<file path="src/rtl/seq_arith_resp.sv">
// seq_arith_resp: valid/ready arithmetic responder, 1-cycle add or WIDTH-cycle shift-and-add multiply.
module seq_arith_resp #(
    parameter int WIDTH = 8,
    parameter int CNT_W = 16
) (
    input  logic               clk,
    input  logic               rst_n,
    input  logic               req_valid,
    output logic               req_ready,
    input  logic               req_op,
    input  logic [WIDTH-1:0]   req_a,
    input  logic [WIDTH-1:0]   req_b,
    output logic               rsp_valid,
    input  logic               rsp_ready,
    output logic [2*WIDTH-1:0] rsp_data,
    output logic               busy,
    output logic [CNT_W-1:0]   op_count
);
    function automatic int cnt_bits(input int w);
        int r;
        r = 0;
        while ((1 << r) < w) r++;
        return (r < 1) ? 1 : r;
    endfunction

    localparam int BW = cnt_bits(WIDTH);

    typedef enum logic [1:0] {IDLE, MUL, DONE} state_t;

    state_t             state, next_state;
    logic [2*WIDTH-1:0] acc, mcand, acc_next;
    logic [WIDTH-1:0]   mplier;
    logic [BW-1:0]      bit_cnt;
    logic               req_fire, last_bit;

    assign req_fire = req_valid && req_ready;
    assign last_bit = (bit_cnt == '0);
    assign acc_next = mplier[0] ? acc + mcand : acc;

    always_ff @(posedge clk or negedge rst_n) begin
        if (!rst_n) state <= IDLE;
        else        state <= next_state;
    end

    always_comb begin
        next_state = (state == IDLE && req_fire)     ? (req_op ? MUL : DONE) :
                     (state == MUL && last_bit)      ? DONE :
                     (state == DONE && rsp_ready)    ? IDLE : state;
    end

    always_comb begin
        req_ready = rst_n && (state == IDLE);
        rsp_valid = (state == DONE);
        busy      = (state != IDLE);
    end

    // Operands are only touched on a real handshake, so idle don't-care inputs never leak into state.
    always_ff @(posedge clk or negedge rst_n) begin
        if (!rst_n) begin
            acc      <= '0;
            mcand    <= '0;
            mplier   <= '0;
            bit_cnt  <= '0;
            rsp_data <= '0;
            op_count <= '0;
        end else begin
            if (state == IDLE && req_fire) begin
                if (req_op) begin
                    acc     <= '0;
                    mcand   <= {{WIDTH{1'b0}}, req_a};
                    mplier  <= req_b;
                    bit_cnt <= BW'(WIDTH - 1);
                end else begin
                    rsp_data <= {{(WIDTH-1){1'b0}}, {1'b0, req_a} + {1'b0, req_b}};
                end
            end
            if (state == MUL) begin
                acc     <= acc_next;
                mcand   <= mcand << 1;
                mplier  <= mplier >> 1;
                bit_cnt <= bit_cnt - 1'b1;
                if (last_bit) rsp_data <= acc_next;
            end
            if (state == DONE && rsp_ready) op_count <= op_count + 1'b1;
        end
    end
endmodule

</file>
<file path="config.mk">
export PLATFORM = ihp-sg13g2
export DESIGN_NAME = seq_arith_resp
export DESIGN_NICKNAME = d
export VERILOG_FILES = /design/src/rtl/seq_arith_resp.sv
export SDC_FILE = /design/constraint.sdc
export NUM_CORES = 1
export LEC_CHECK = 0
export BUFFER_PORTS_ARGS = -buffer_cell sg13g2_buf_2
export CAP_MARGIN = 20
export CORE_ASPECT_RATIO = 0.7
export CORE_UTILIZATION = 46
export CTS_CLUSTER_SIZE = 5
export DETAILED_ROUTE_END_ITERATION = 8
export HOLD_SLACK_MARGIN = 0.02
export PLACE_DENSITY = 0.7
export SETUP_SLACK_MARGIN = 0.15
export SYNTH_ARGS = -nofsm -noshare
export SYNTH_HDL_FRONTEND = slang
export SYNTH_SLANG_ARGS = --single-unit
</file>
<file path="constraint.sdc">
create_clock -name clk -period 1.9 [get_ports clk]
set_clock_uncertainty 0.2 [all_clocks]
set_input_delay 0.38 -clock clk [delete_from_list [all_inputs] [get_ports clk]]
set_output_delay 0.38 -clock clk [all_outputs]
set_load 0.05 [all_outputs]
</file>
## Word-level counts from Yosys, hierarchy flattened

Cells that the tools add are included.

| storage, ports and cells | value |
|---|---|
| register bits | 77 |
| input port bits | 21 |

| operators by class | value |
|---|---|
| reduce and logical (&&, ||, !) cells | 12 |
| multiplexer cells | 21 |
| $add $sub $neg | 4 |
| equality and inequality tests | 2 |

Operators with widths:

| operator | count |
|---|---|
| 2-to-1 mux 16 bit | 11 |
| 2-to-1 mux 8 bit | 3 |
| adder 16 x 1 -> 16 bit, second input constant | 1 |
| adder 16 bit | 1 |
| adder 8 x 8 -> 9 bit | 1 |
| 2-to-1 mux 3 bit | 3 |
| 2-to-1 mux 2 bit | 4 |
| nonzero test 2 bit | 3 |
| logical AND 1 bit | 5 |
| zero test 3 bit | 1 |
| nonzero test 3 bit | 1 |
| subtractor 3 x 1 -> 3 bit, second input constant | 1 |
| == test 2 x 1 -> 1 bit, second input constant | 1 |
| == test 2 bit, second input constant | 1 |
| zero test 2 bit | 1 |
| AND reduction 2 bit | 1 |

## Logic depth before layout (Yosys ltp)

Gate-level depths: netlist of run 1.

| logic depth | value |
|---|---|
| depth after elaboration | 7 |
| mapped depth | 11 |
| depth with buffers taken out | 9 |

## Least setup slack after synthesis of run 1

Ideal clock, no wire load.

| path | value |
|---|---|
| path type | input port to flip-flop |
| start point | input port rsp_ready |
| end point | register op_count[15] |
| stages | 9 |
| required time | 1.571 ns |
| arrival time | 1.665 ns |
| setup time | 0.129 ns |
| slack | -0.095 ns |
| cells stage by stage | nand3b_1 nor2_1 and4_1 and2_1 nand3_1 nor2_1 and4_1 nand3_1 xnor2_1 |

| on the way | value |
|---|---|
| longest elaborated chain between the ends | 1 |

RTL lines:

| item | RTL line | RTL |
|---|---|---|
| start, declared | 14 | `input logic rsp_ready,` |
| logical AND 1 bit | 84 | `if (state == DONE && rsp_ready) op_count <= op_count + 1'b1;` |
| end signal, assigned | 84 |  |
| end, declared | 17 | `output logic [CNT_W-1:0] op_count` |

No other way between the ends.
A chain may end at the register's enable or synchronous reset.

## Final worst setup path of run 1

| path | value |
|---|---|
| start point | register acc[1] |
| end point | register rsp_data[2] |

| on the way | value |
|---|---|
| longest elaborated chain between the ends | 4 |

RTL lines:

| item | RTL line | RTL |
|---|---|---|
| start, declared | 31 | `logic [2*WIDTH-1:0] acc, mcand, acc_next;` |
| start signal, assigned | 78 | `acc <= acc_next;` |
| adder 16 bit | 38 | `assign acc_next = mplier[0] ? acc + mcand : acc;` |
| 2-to-1 mux 16 bit | 38 |  |
| 2-to-1 mux 16 bit | 82 | `if (last_bit) rsp_data <= acc_next;` |
| 2-to-1 mux 16 bit | 77 | `if (state == MUL) begin` |
| end signal, assigned | 74 | `rsp_data <= {{(WIDTH-1){1'b0}}, {1'b0, req_a} + {1'b0, req_b}};` |
| end signal, assigned | 82 |  |
| end, declared | 15 | `output logic [2*WIDTH-1:0] rsp_data,` |

No other way between the ends.

==> impl_metrics.json, run 1 <==
{
  "clock_latency_ns": 0.30,
  "port_buffers": 55,
  "ys_ff_latch": 77,
  "clkTransAtPathRegs_ns": 0.03,
  "nNetsFinal": 733,
  "yosysTopAreaCell": "dfrbpq_1",
  "cp_data_arrival_time_ns": 1.91,
  "coreArea_um2": 18620,
  "crit_chain": "or2_1 -> buf_1 -> buf_1 -> buf_1 -> buf_1 -> buf_1 -> buf_1 -> buf_1 -> buf_2 -> buf_1 -> buf_1 -> buf_2 -> a21oi_2 -> xnor2_1 -> nand2_2 -> xor2_1 -> a221oi_1",
  "wire_per_inst_um": 26.38,
  "cp_num_buf_inv": 11,
  "route.antenna.remaining_nets": 0,
  "die_h_um": 150.2,
  "outcome": "finished with violations",
  "finalHoldViolCount": 0,
  "yosys_warnings": 1,
  "die_w_um": 199.6,
  "diodes": 0,
  "antenna_found_initial": 0,
  "max_freq_mhz": 509.0,
  "drcViolationCount": 0,
  "holdBufCountCts": 0,
  "ir_drop_mv": 15.93,
  "cts_buffers": 17,
  "ctsRootBufferMaster": "buf_8",
  "grt_usage": 0.08547,
  "ioPinCount": 56,
  "n_tap_cell": 0,
  "worstSetupEndpointType": "flip-flop",
  "slew_headroom": 0.8752,
  "fin_crit_sh": 1.034,
  "cpPeakStageDelay_ns": 0.19,
  "max-cap-violations": 0,
  "cts_htree_levels": 4,
  "maxSlewViolCount": 0,
  "synth_ff_type": "dfrbpq_1",
  "area_delta_synth_final_pct": 20.93,
  "synth_top_area_frac": 0.4325,
  "gp_congestion": 0.5287,
  "dp_hpwl_um": 14310,
  "dp_slack_ns": -0.1172,
  "whs_ns": 0.07849,
  "required_ns": 1.84,
  "finalSetupViolations": 7,
  "cp-start-kind": "flip-flop",
  "routed-via-count": 4601,
  "fp-row-count": 30,
  "die_area_um2": 29980,
  "rsz0062_at_grt": "true",
  "drv_fanout": 1,
  "cp_slowest_cell": "dfrbpq_2",
  "syn-num-nets": 594,
  "wl_um": 19070,
  "drtPass1Iterations": 4,
  "drive_above_1_share": 0.1770,
  "drt_iter0_markers": 281,
  "synthesis.area_um2": 8722,
  "synth_cells": 573,
  "critPathKind": "reg -> reg",
  "critPathTopFamily": "buffers and inverters",
  "yosysMostFrequentCell": "dfrbpq_1",
  "yosys.cell_types.count": 34,
  "vias_per_cell": 6.364,
  "cts_max_path_buffers": 2,
  "start_util": 0.4685,
  "utilization": 0.5666,
  "grt_pass1_wl_um": 29170,
  "cts_tree": "built",
  "post-route-min-period_ns": 1.964,
  "failed_checks": "fanout limit, setup timing",
  "synth_common_cells": "77 x dfrbpq_1, 64 x o21ai_1, 59 x nand2_1",
  "worstPathMaxFanout": 3,
  "grt_pass1_vias": 4542,
  "setup_ws_ns": -0.06447,
  "power_density_nw_per_um2": 709.3,
  "tightest_slew_ns": 0.3129,
  "design_power_total_mw": 7.481,
  "cts_sinks": 77,
  "grt_overflow": 0,
  "hp-class": "reg -> reg",
  "syn-mean-instance-area_um2": 15.22,
  "power.leakage_nw": 566.8,
  "seq_area_frac_synth": 0.4325,
  "grt_max_degree": 17,
  "critPathMostFrequentCell": "buf_1",
  "synth_top_cells_by_area": "dfrbpq_1 43%, o21ai_1 6.7%, xnor2_1 5.7%, nand2_1 4.9%, a21oi_1 3.8%"
}
-- flip-flops by register name, summed over array words and instances, names as in the netlist --
| name | cells |
|---|---|
| rsp_data | 16 |
| acc | 16 |
| mplier | 8 |
| state | 2 |
| bit_cnt | 3 |
| mcand | 16 |
| op_count | 16 |
-- path summary, 6_finish.rpt --
kind	startpoint	slack (ns)	end	depth (start not counted)
min	op_count[15]	0.08	op_count[15]	1
max reg2reg	acc[1]	-0.06	rsp_data[2]	17
min in group asynchronous	rst_n	0.25	mcand[11]	2
max in group asynchronous	rst_n	0.61	rsp_data[14]	4
max	acc[1]	-0.06	rsp_data[2]	17
min reg2reg	op_count[15]	0.08	op_count[15]	1
-- cell families (layout without fill, tap and decap cells) --
kind of cell,after synthesis,count (layout),synth area share
XOR/XNOR,53,53,0.08821
AO/OA/AOI/OAI,149,149,0.1753
buffers and inverters,69,219,0.06824
multiplexers,3,3,0.006241
AND/OR/NAND/NOR,222,222,0.2295
flip-flops,77,77,0.4325
-- layout make-up --
| cell class | instances | area (µm²) |
|---|---|---|
| Sequential cell | 77 | 3792 |
| Clock inverter | 3 | 16.33 |
| Timing Repair Buffer | 166 | 1339 |
| Clock buffer | 27 | 821.9 |
| Fill cell | 1033 | 8069 |
| Multi-Input combinational cell | 427 | 4449 |
| Inverter | 23 | 128.8 |
-- per-layer routing --
layer / global-route usage / wire length [µm]
Metal4: 0.001517 / 763
Metal3: 0.1476 / 9023
Metal5: 0 / 0
Metal2: 0.1982 / 9286
-- layout by cell type (no fill, tap or decap), types with 7 or more instances in the layout --
| cell | instances |
|---|---|
| dfrbpq_1 | 66 |
| nand4_1 | 7 |
| a21oi_1 | 35 |
| inv_1 | 24 |
| xnor2_1 | 34 |
| or2_1 | 9 |
| nand3b_1 | 7 |
| dfrbpq_2 | 11 |
| xor2_1 | 19 |
| and2_1 | 21 |
| nor3_1 | 11 |
| nand2_1 | 53 |
| buf_2 | 70 |
| a21o_1 | 22 |
| buf_16 | 16 |
| a22oi_1 | 12 |
| nor2_1 | 30 |
| o21ai_1 | 64 |
| nand3_1 | 35 |
| a221oi_1 | 13 |
| buf_1 | 105 |
-- power breakdown --
part           internal (mW)  switching, mW  total (mW)
Clock                   1.32          0.573        1.90
Combinational          0.848           1.48        2.33
Sequential              2.94          0.318        3.26
Total                   5.11           2.37        7.48
-- per-stage QoR --
| step | area [µm²] | instances | setup TNS, ns |
|---|---|---|---|
| floorplan | 8736 | 573 | -0.02351 |
| global placement | 9379 | 664 | -0.02066 |
| detailed placement | 9379 | 664 | -0.3246 |
| CTS | 10390 | 711 | 0 |
| global route | 10550 | 723 | -1.721 |
| finish | 10550 | 723 | -0.1986 |
-- what timing repair did --
item | 4_1_cts | 5_1_grt
endpoints found under the setup margin | 16 | 30
resized for setup | 14 | 23
pin swaps | 27 | 39
setup buffers | 17 | 12
gates cloned | 0 | 0
Power figures use the tool's default switching activity.
==> run 2: changes to the inputs <==
--- a/config.mk
+++ b/config.mk
@@ -9,6 +9,7 @@
 export CAP_MARGIN = 20
 export CORE_ASPECT_RATIO = 0.7
 export CORE_UTILIZATION = 46
+export CTS_BUF_LIST = sg13g2_buf_4 sg13g2_buf_8 sg13g2_buf_16
 export CTS_CLUSTER_SIZE = 5
 export DETAILED_ROUTE_END_ITERATION = 8
 export HOLD_SLACK_MARGIN = 0.02
==> run 2 against run 1 <==
Against the previous run: the run still ends with fanout limit, setup timing unresolved; first-iteration DRC count grew 5.3%; highest routed layer unchanged; core utilization shrank 0.21 points; routed wire length is essentially flat.
==> impl_metrics.json, run 2 (synthesis gave the netlist of run 1 again) <==
{
  "outcome": "finished with violations",
  "failed_checks": "fanout limit, setup timing",
  "whs_ns": 0.07849,
  "cp-start-kind": "flip-flop",
  "cts_buffers": 17,
  "maxSlewViolCount": 0,
  "clock_latency_ns": 0.30,
  "p_comb_frac": 0.313,
  "port_buffers": 55,
  "worstSetupEndpointType": "flip-flop",
  "rsz0062_at_grt": "true",
  "utilization": 0.5644,
  "cts_tree": "built",
  "critPathKind": "reg -> reg",
  "grt_pass1_vias": 4548,
  "drcViolationCount": 0,
  "switching_share": 0.3203,
  "slew_headroom": 0.8601,
  "power_density_nw_per_um2": 708.6,
  "nNetsFinal": 729,
  "cts_sinks": 77,
  "cts_max_path_buffers": 2,
  "tightest_slew_ns": 0.3509,
  "routed-via-count": 4619,
  "final_cell_mix": "95 x buf_1, 66 x dfrbpq_1, 66 x buf_2",
  "finalSetupViolations": 11,
  "ir_drop_mv": 15.74,
  "cp_data_arrival_time_ns": 1.93,
  "intPower_mw": 5.060,
  "drt_iter0_markers": 296,
  "die_h_um": 150.2,
  "grt_pass1_wl_um": 29260,
  "setup-tns-final_ns": -0.3097,
  "post-route-min-period_ns": 1.951,
  "final_cells": 719,
  "coreArea_um2": 18620,
  "ctsRootBufferMaster": "buf_8",
  "wire_per_inst_um": 26.55,
  "finalHoldViolCount": 0,
  "die_w_um": 199.6,
  "cts_htree_levels": 4,
  "required_ns": 1.88,
  "power.leakage_nw": 568.0,
  "dp_hpwl_um": 14310,
  "drtPass1Iterations": 4,
  "drive_above_1_share": 0.1725,
  "grt_max_degree": 17,
  "gp_congestion": 0.5287,
  "start_util": 0.4685,
  "dp_slack_ns": -0.1172,
  "worstPathMaxFanout": 4,
  "fp-row-count": 30,
  "setup_ws_ns": -0.05095,
  "area_delta_synth_final_pct": 20.47,
  "layout_commonest_cell": "buf_1",
  "grt_overflow": 0,
  "nFillCells": 1034,
  "drv_fanout": 1,
  "die_area_um2": 29980,
  "diodes": 0,
  "hold_path_depth": 1,
  "grt_usage": 0.08567,
  "max-cap-violations": 0,
  "route.antenna.remaining_nets": 0,
  "clkTransAtPathRegs_ns": 0.03,
  "p_switching_mw": 2.385,
  "seq_power_share": 0.437,
  "rr_worst_depth": 9,
  "p_clk_frac": 0.249,
  "antenna_found_initial": 0,
  "fin_crit_sh": 1.027,
  "ioPinCount": 56,
  "max_freq_mhz": 512.6,
  "hp-class": "reg -> reg",
  "wl_um": 19090,
  "vias_per_cell": 6.424,
  "n_tap_cell": 0,
  "dp.cells": 664
}
-- run 2: cell count changes in the layout (fill, tap and decap cells not counted) --
cell | previous run | this run
buf_1 | 105 | 95
inv_1 | 24 | 34
buf_2 | 70 | 66
a21oi_1 | 35 | 34
a21oi_2 | 3 | 4
and2_1 | 21 | 22
and2_2 | 2 | 1
and3_1 | 4 | 5
and3_2 | 1 | 0
nor4_1 | 1 | 0
nor4_2 | 3 | 4
-- run 2: path summary, 6_finish.rpt --
check | startpoint | to | slack (ns)
setup / recovery | acc[1] | rsp_data[14] | -0.05
hold / removal | op_count[15] | op_count[15] | 0.08
setup reg to reg | acc[1] | rsp_data[14] | -0.05
hold reg to reg | op_count[15] | op_count[15] | 0.08
max in group asynchronous | rst_n | rsp_data[14] | 0.61
min in group asynchronous | rst_n | mcand[11] | 0.25
-- run 2: layout make-up --
cell class | count | area (µm²) | share of cell area
clock buffers | 17 | 749.3 | 0.07132
inverters | 23 | 128.8 | 0.01226
flip-flops and latches | 77 | 3792 | 0.3609
clock inverters | 13 | 70.76 | 0.006735
repair buffers | 162 | 1303 | 0.1240
multi-input cells | 427 | 4463 | 0.4248
-- run 2: power groups by stage --
stage          Sequential, mW  Combinational (mW)  Clock [mW]
4_1_cts                  3.24                2.23        1.87
2_1_floorplan            3.43                1.33           0
6_report                 3.26                2.33        1.86
3_3_place_gp             3.23                2.08           0
5_1_grt                  3.31                2.53        1.95
3_5_place_dp             3.25                2.14           0
-- run 2: stage by stage --
step           power, mW  area (µm²)
6_report           7.445       10510
5_1_grt            7.787       10510
4_1_cts            7.339       10370
3_5_place_dp       5.389        9379
3_3_place_gp       5.311        9379
2_1_floorplan      4.767        8736
-- run 2: per-layer routing --
layer	part of all wire	vias up	global-route usage	wire length, µm
Metal5	0	-	0	0
Metal4	0.033	0	0.001517	637
Metal3	0.48	129	0.1476	9090
Metal2	0.49	2166	0.1991	9360
Metal1	-	2324	-	-
-- run 2: worst max-delay path, stage by stage, from the launching register on --
cell      delay, ns
dfrbpq_2       0.19
or2_1          0.12
a221oi_1       0.19
or4_1          0.19
a221oi_1       0.11
nor4_2         0.25
a221oi_1       0.16
nor4_2         0.22
xnor2_1        0.14
o21ai_1        0.07
-- run 2: what timing repair did --
item,CTS,global route
hold buffers,0,0
setup buffers,18,7
setup endpoints to repair,16,30
pin swaps,31,29
gates resized for setup,13,20
==> run 3: changes to the inputs <==
--- a/config.mk
+++ b/config.mk
@@ -18,3 +18,4 @@
 export SYNTH_ARGS = -nofsm -noshare
 export SYNTH_HDL_FRONTEND = slang
 export SYNTH_SLANG_ARGS = --single-unit
+export TNS_END_PERCENT = 50
==> run 3 against run 2 <==
Against the previous run: the run still ends with fanout limit, setup timing unresolved; first-iteration DRC count up 6.1%; sequential power down 2%; core utilization down 0.15 points; non-clock buffer count up 3; clock power about the same; critical path type unchanged; highest routed layer unchanged.
==> impl_metrics.json, run 3 (synthesis gave the netlist of run 1 again) <==
{
  "die_area_um2": 29980,
  "drcViolationCount": 0,
  "port_buffers": 55,
  "dr_wl_metal4_um": 587,
  "fp-row-count": 30,
  "grt_pass1_wl_um": 29080,
  "gp_congestion": 0.5177,
  "critPathKind": "reg -> reg",
  "grt_pass1_vias": 4632,
  "routed-via-count": 4577,
  "grt_overflow": 0,
  "r2r_setup_slack_ns": -0.01,
  "grt_max_degree": 17,
  "antenna_found_initial": 0,
  "cts_tree": "built",
  "reg2reg_from": "mcand[1]",
  "maxSlewViolCount": 0,
  "nNetsFinal": 732,
  "multi_input_area_um2": 4413,
  "area_delta_synth_final_pct": 20.16,
  "clock_latency_ns": 0.29,
  "layout_commonest_cell": "buf_1",
  "final_cell_area_um2": 10480,
  "cts_buffers": 17,
  "diodes": 0,
  "crit_path_start": "mcand[1]",
  "post-route-min-period_ns": 1.912,
  "cts_max_path_buffers": 2,
  "die_w_um": 199.6,
  "holdCritStartpoint": "op_count[15]",
  "power_density_nw_per_um2": 698.8,
  "regArea_um2": 3787,
  "worstSetupEndpointType": "flip-flop",
  "cts_sinks": 77,
  "grt_usage": 0.08465,
  "ir_drop_mv": 20.23,
  "route.layer.metal2.wl_um": 8793,
  "required_ns": 1.86,
  "finalHoldViolCount": 0,
  "power.leakage_nw": 571.7,
  "route.antenna.remaining_nets": 0,
  "ioPinCount": 56,
  "clkTransAtPathRegs_ns": 0.03,
  "slew_headroom": 0.8774,
  "drive_above_1_share": 0.1602,
  "dp_slack_ns": -0.1412,
  "dr_wl_metal3_um": 8900,
  "failed_checks": "fanout limit, setup timing",
  "rr_worst_depth": 9,
  "wl_um": 18280,
  "n_tap_cell": 0,
  "finalSetupViolations": 1,
  "outcome": "finished with violations",
  "max_freq_mhz": 523.0,
  "start_util": 0.4685,
  "tightest_slew_ns": 0.3074,
  "cp_data_arrival_time_ns": 1.88,
  "drv_fanout": 1,
  "rr_endpoint": "rsp_data[14]",
  "ctsRootBufferMaster": "buf_8",
  "drtPass1Iterations": 4,
  "setup_ws_ns": -0.01192,
  "rsz0062_at_grt": "true",
  "die_h_um": 150.2,
  "drt_iter0_markers": 314,
  "coreArea_um2": 18620,
  "hp-class": "reg -> reg",
  "worstPathMaxFanout": 4,
  "nFillCells": 1023,
  "cp-start-kind": "flip-flop",
  "max-cap-violations": 0,
  "cts_htree_levels": 4,
  "final_cell_mix": "97 x buf_1, 69 x dfrbpq_1, 68 x buf_2",
  "critical_path.endpoint": "rsp_data[14]",
  "fin_crit_sh": 1.006,
  "wire_per_inst_um": 25.25,
  "postPlaceCellArea_um2": 9451,
  "dp_hpwl_um": 14070,
  "vias_per_cell": 6.322
}
## run 3: cell count changes in the layout (fill, tap and decap cells not counted), moves of 2 or more
cell      change
nor3_1        +3
inv_1         +2
nor4_2        -2
buf_2         +2
dfrbpq_1      +3
buf_1         +2
nor3_2        -3
nor4_1        +2
dfrbpq_2      -3
## run 3: worst min path at each step
| stage | end | slack, ns | depth (start not counted) |
|---|---|---|---|
| floorplan | mplier[6] | 0.06 | 2 |
| global route | op_count[1] | 0.06 | 3 |
| CTS | op_count[1] | 0.06 | 3 |
| global placement | mplier[2] | 0.07 | 2 |
| detailed placement | op_count[15] | 0.07 | 1 |
| finish | op_count[15] | 0.07 | 1 |
## run 3: stage by stage
step                hold WS (ns)  utilization   TNS, ns  total power, mW  cells
global route             0.05879       0.5630    -1.660            7.701    724
global placement         0.06898       0.5077         0            5.333    675
CTS                      0.06380       0.5575         0            7.298    717
finish                   0.07143       0.5630  -0.01192            7.323    724
detailed placement       0.07443       0.5077   -0.4034            5.386    675
floorplan                0.06262            -  -0.02351            4.766    573
## run 3: layout make-up
type,count,share of cell area
clock buffer,17,0.07150
sequential,77,0.3613
inverter,23,0.01229
multi-input combinational,427,0.4211
clock inverter,15,0.007791
timing repair buffer,165,0.1260
## run 3: metal layers
layer,GRT usage,share of wire,vias to the layer above
Metal5,0,0,-
Metal4,0.001062,0.032,0
Metal3,0.1476,0.49,125
Metal2,0.1948,0.48,2121
Metal1,-,-,2331
## run 3: worst max-delay path, cell delays in order (launching register included)
cell	delay, ns
dfrbpq_2	0.18
or2_1	0.11
a221oi_1	0.18
or4_1	0.18
a221oi_1	0.11
nor4_2	0.24
a221oi_1	0.16
nor4_2	0.21
xnor2_1	0.13
o21ai_1	0.09
## run 3: what timing repair did
action / CTS / global route
pin swaps: 16 / 33
resized for setup: 9 / 15
hold buffers: 0 / 0
setup buffers: 10 / 7
setup endpoints to repair: 15 / 34
## run 3: power by group
part           total [mW]  switching [mW]  internal, mW
sequential           3.21           0.279          2.93
combinational        2.25            1.45         0.799
clock                1.86           0.579          1.28
total                7.32            2.31          5.01
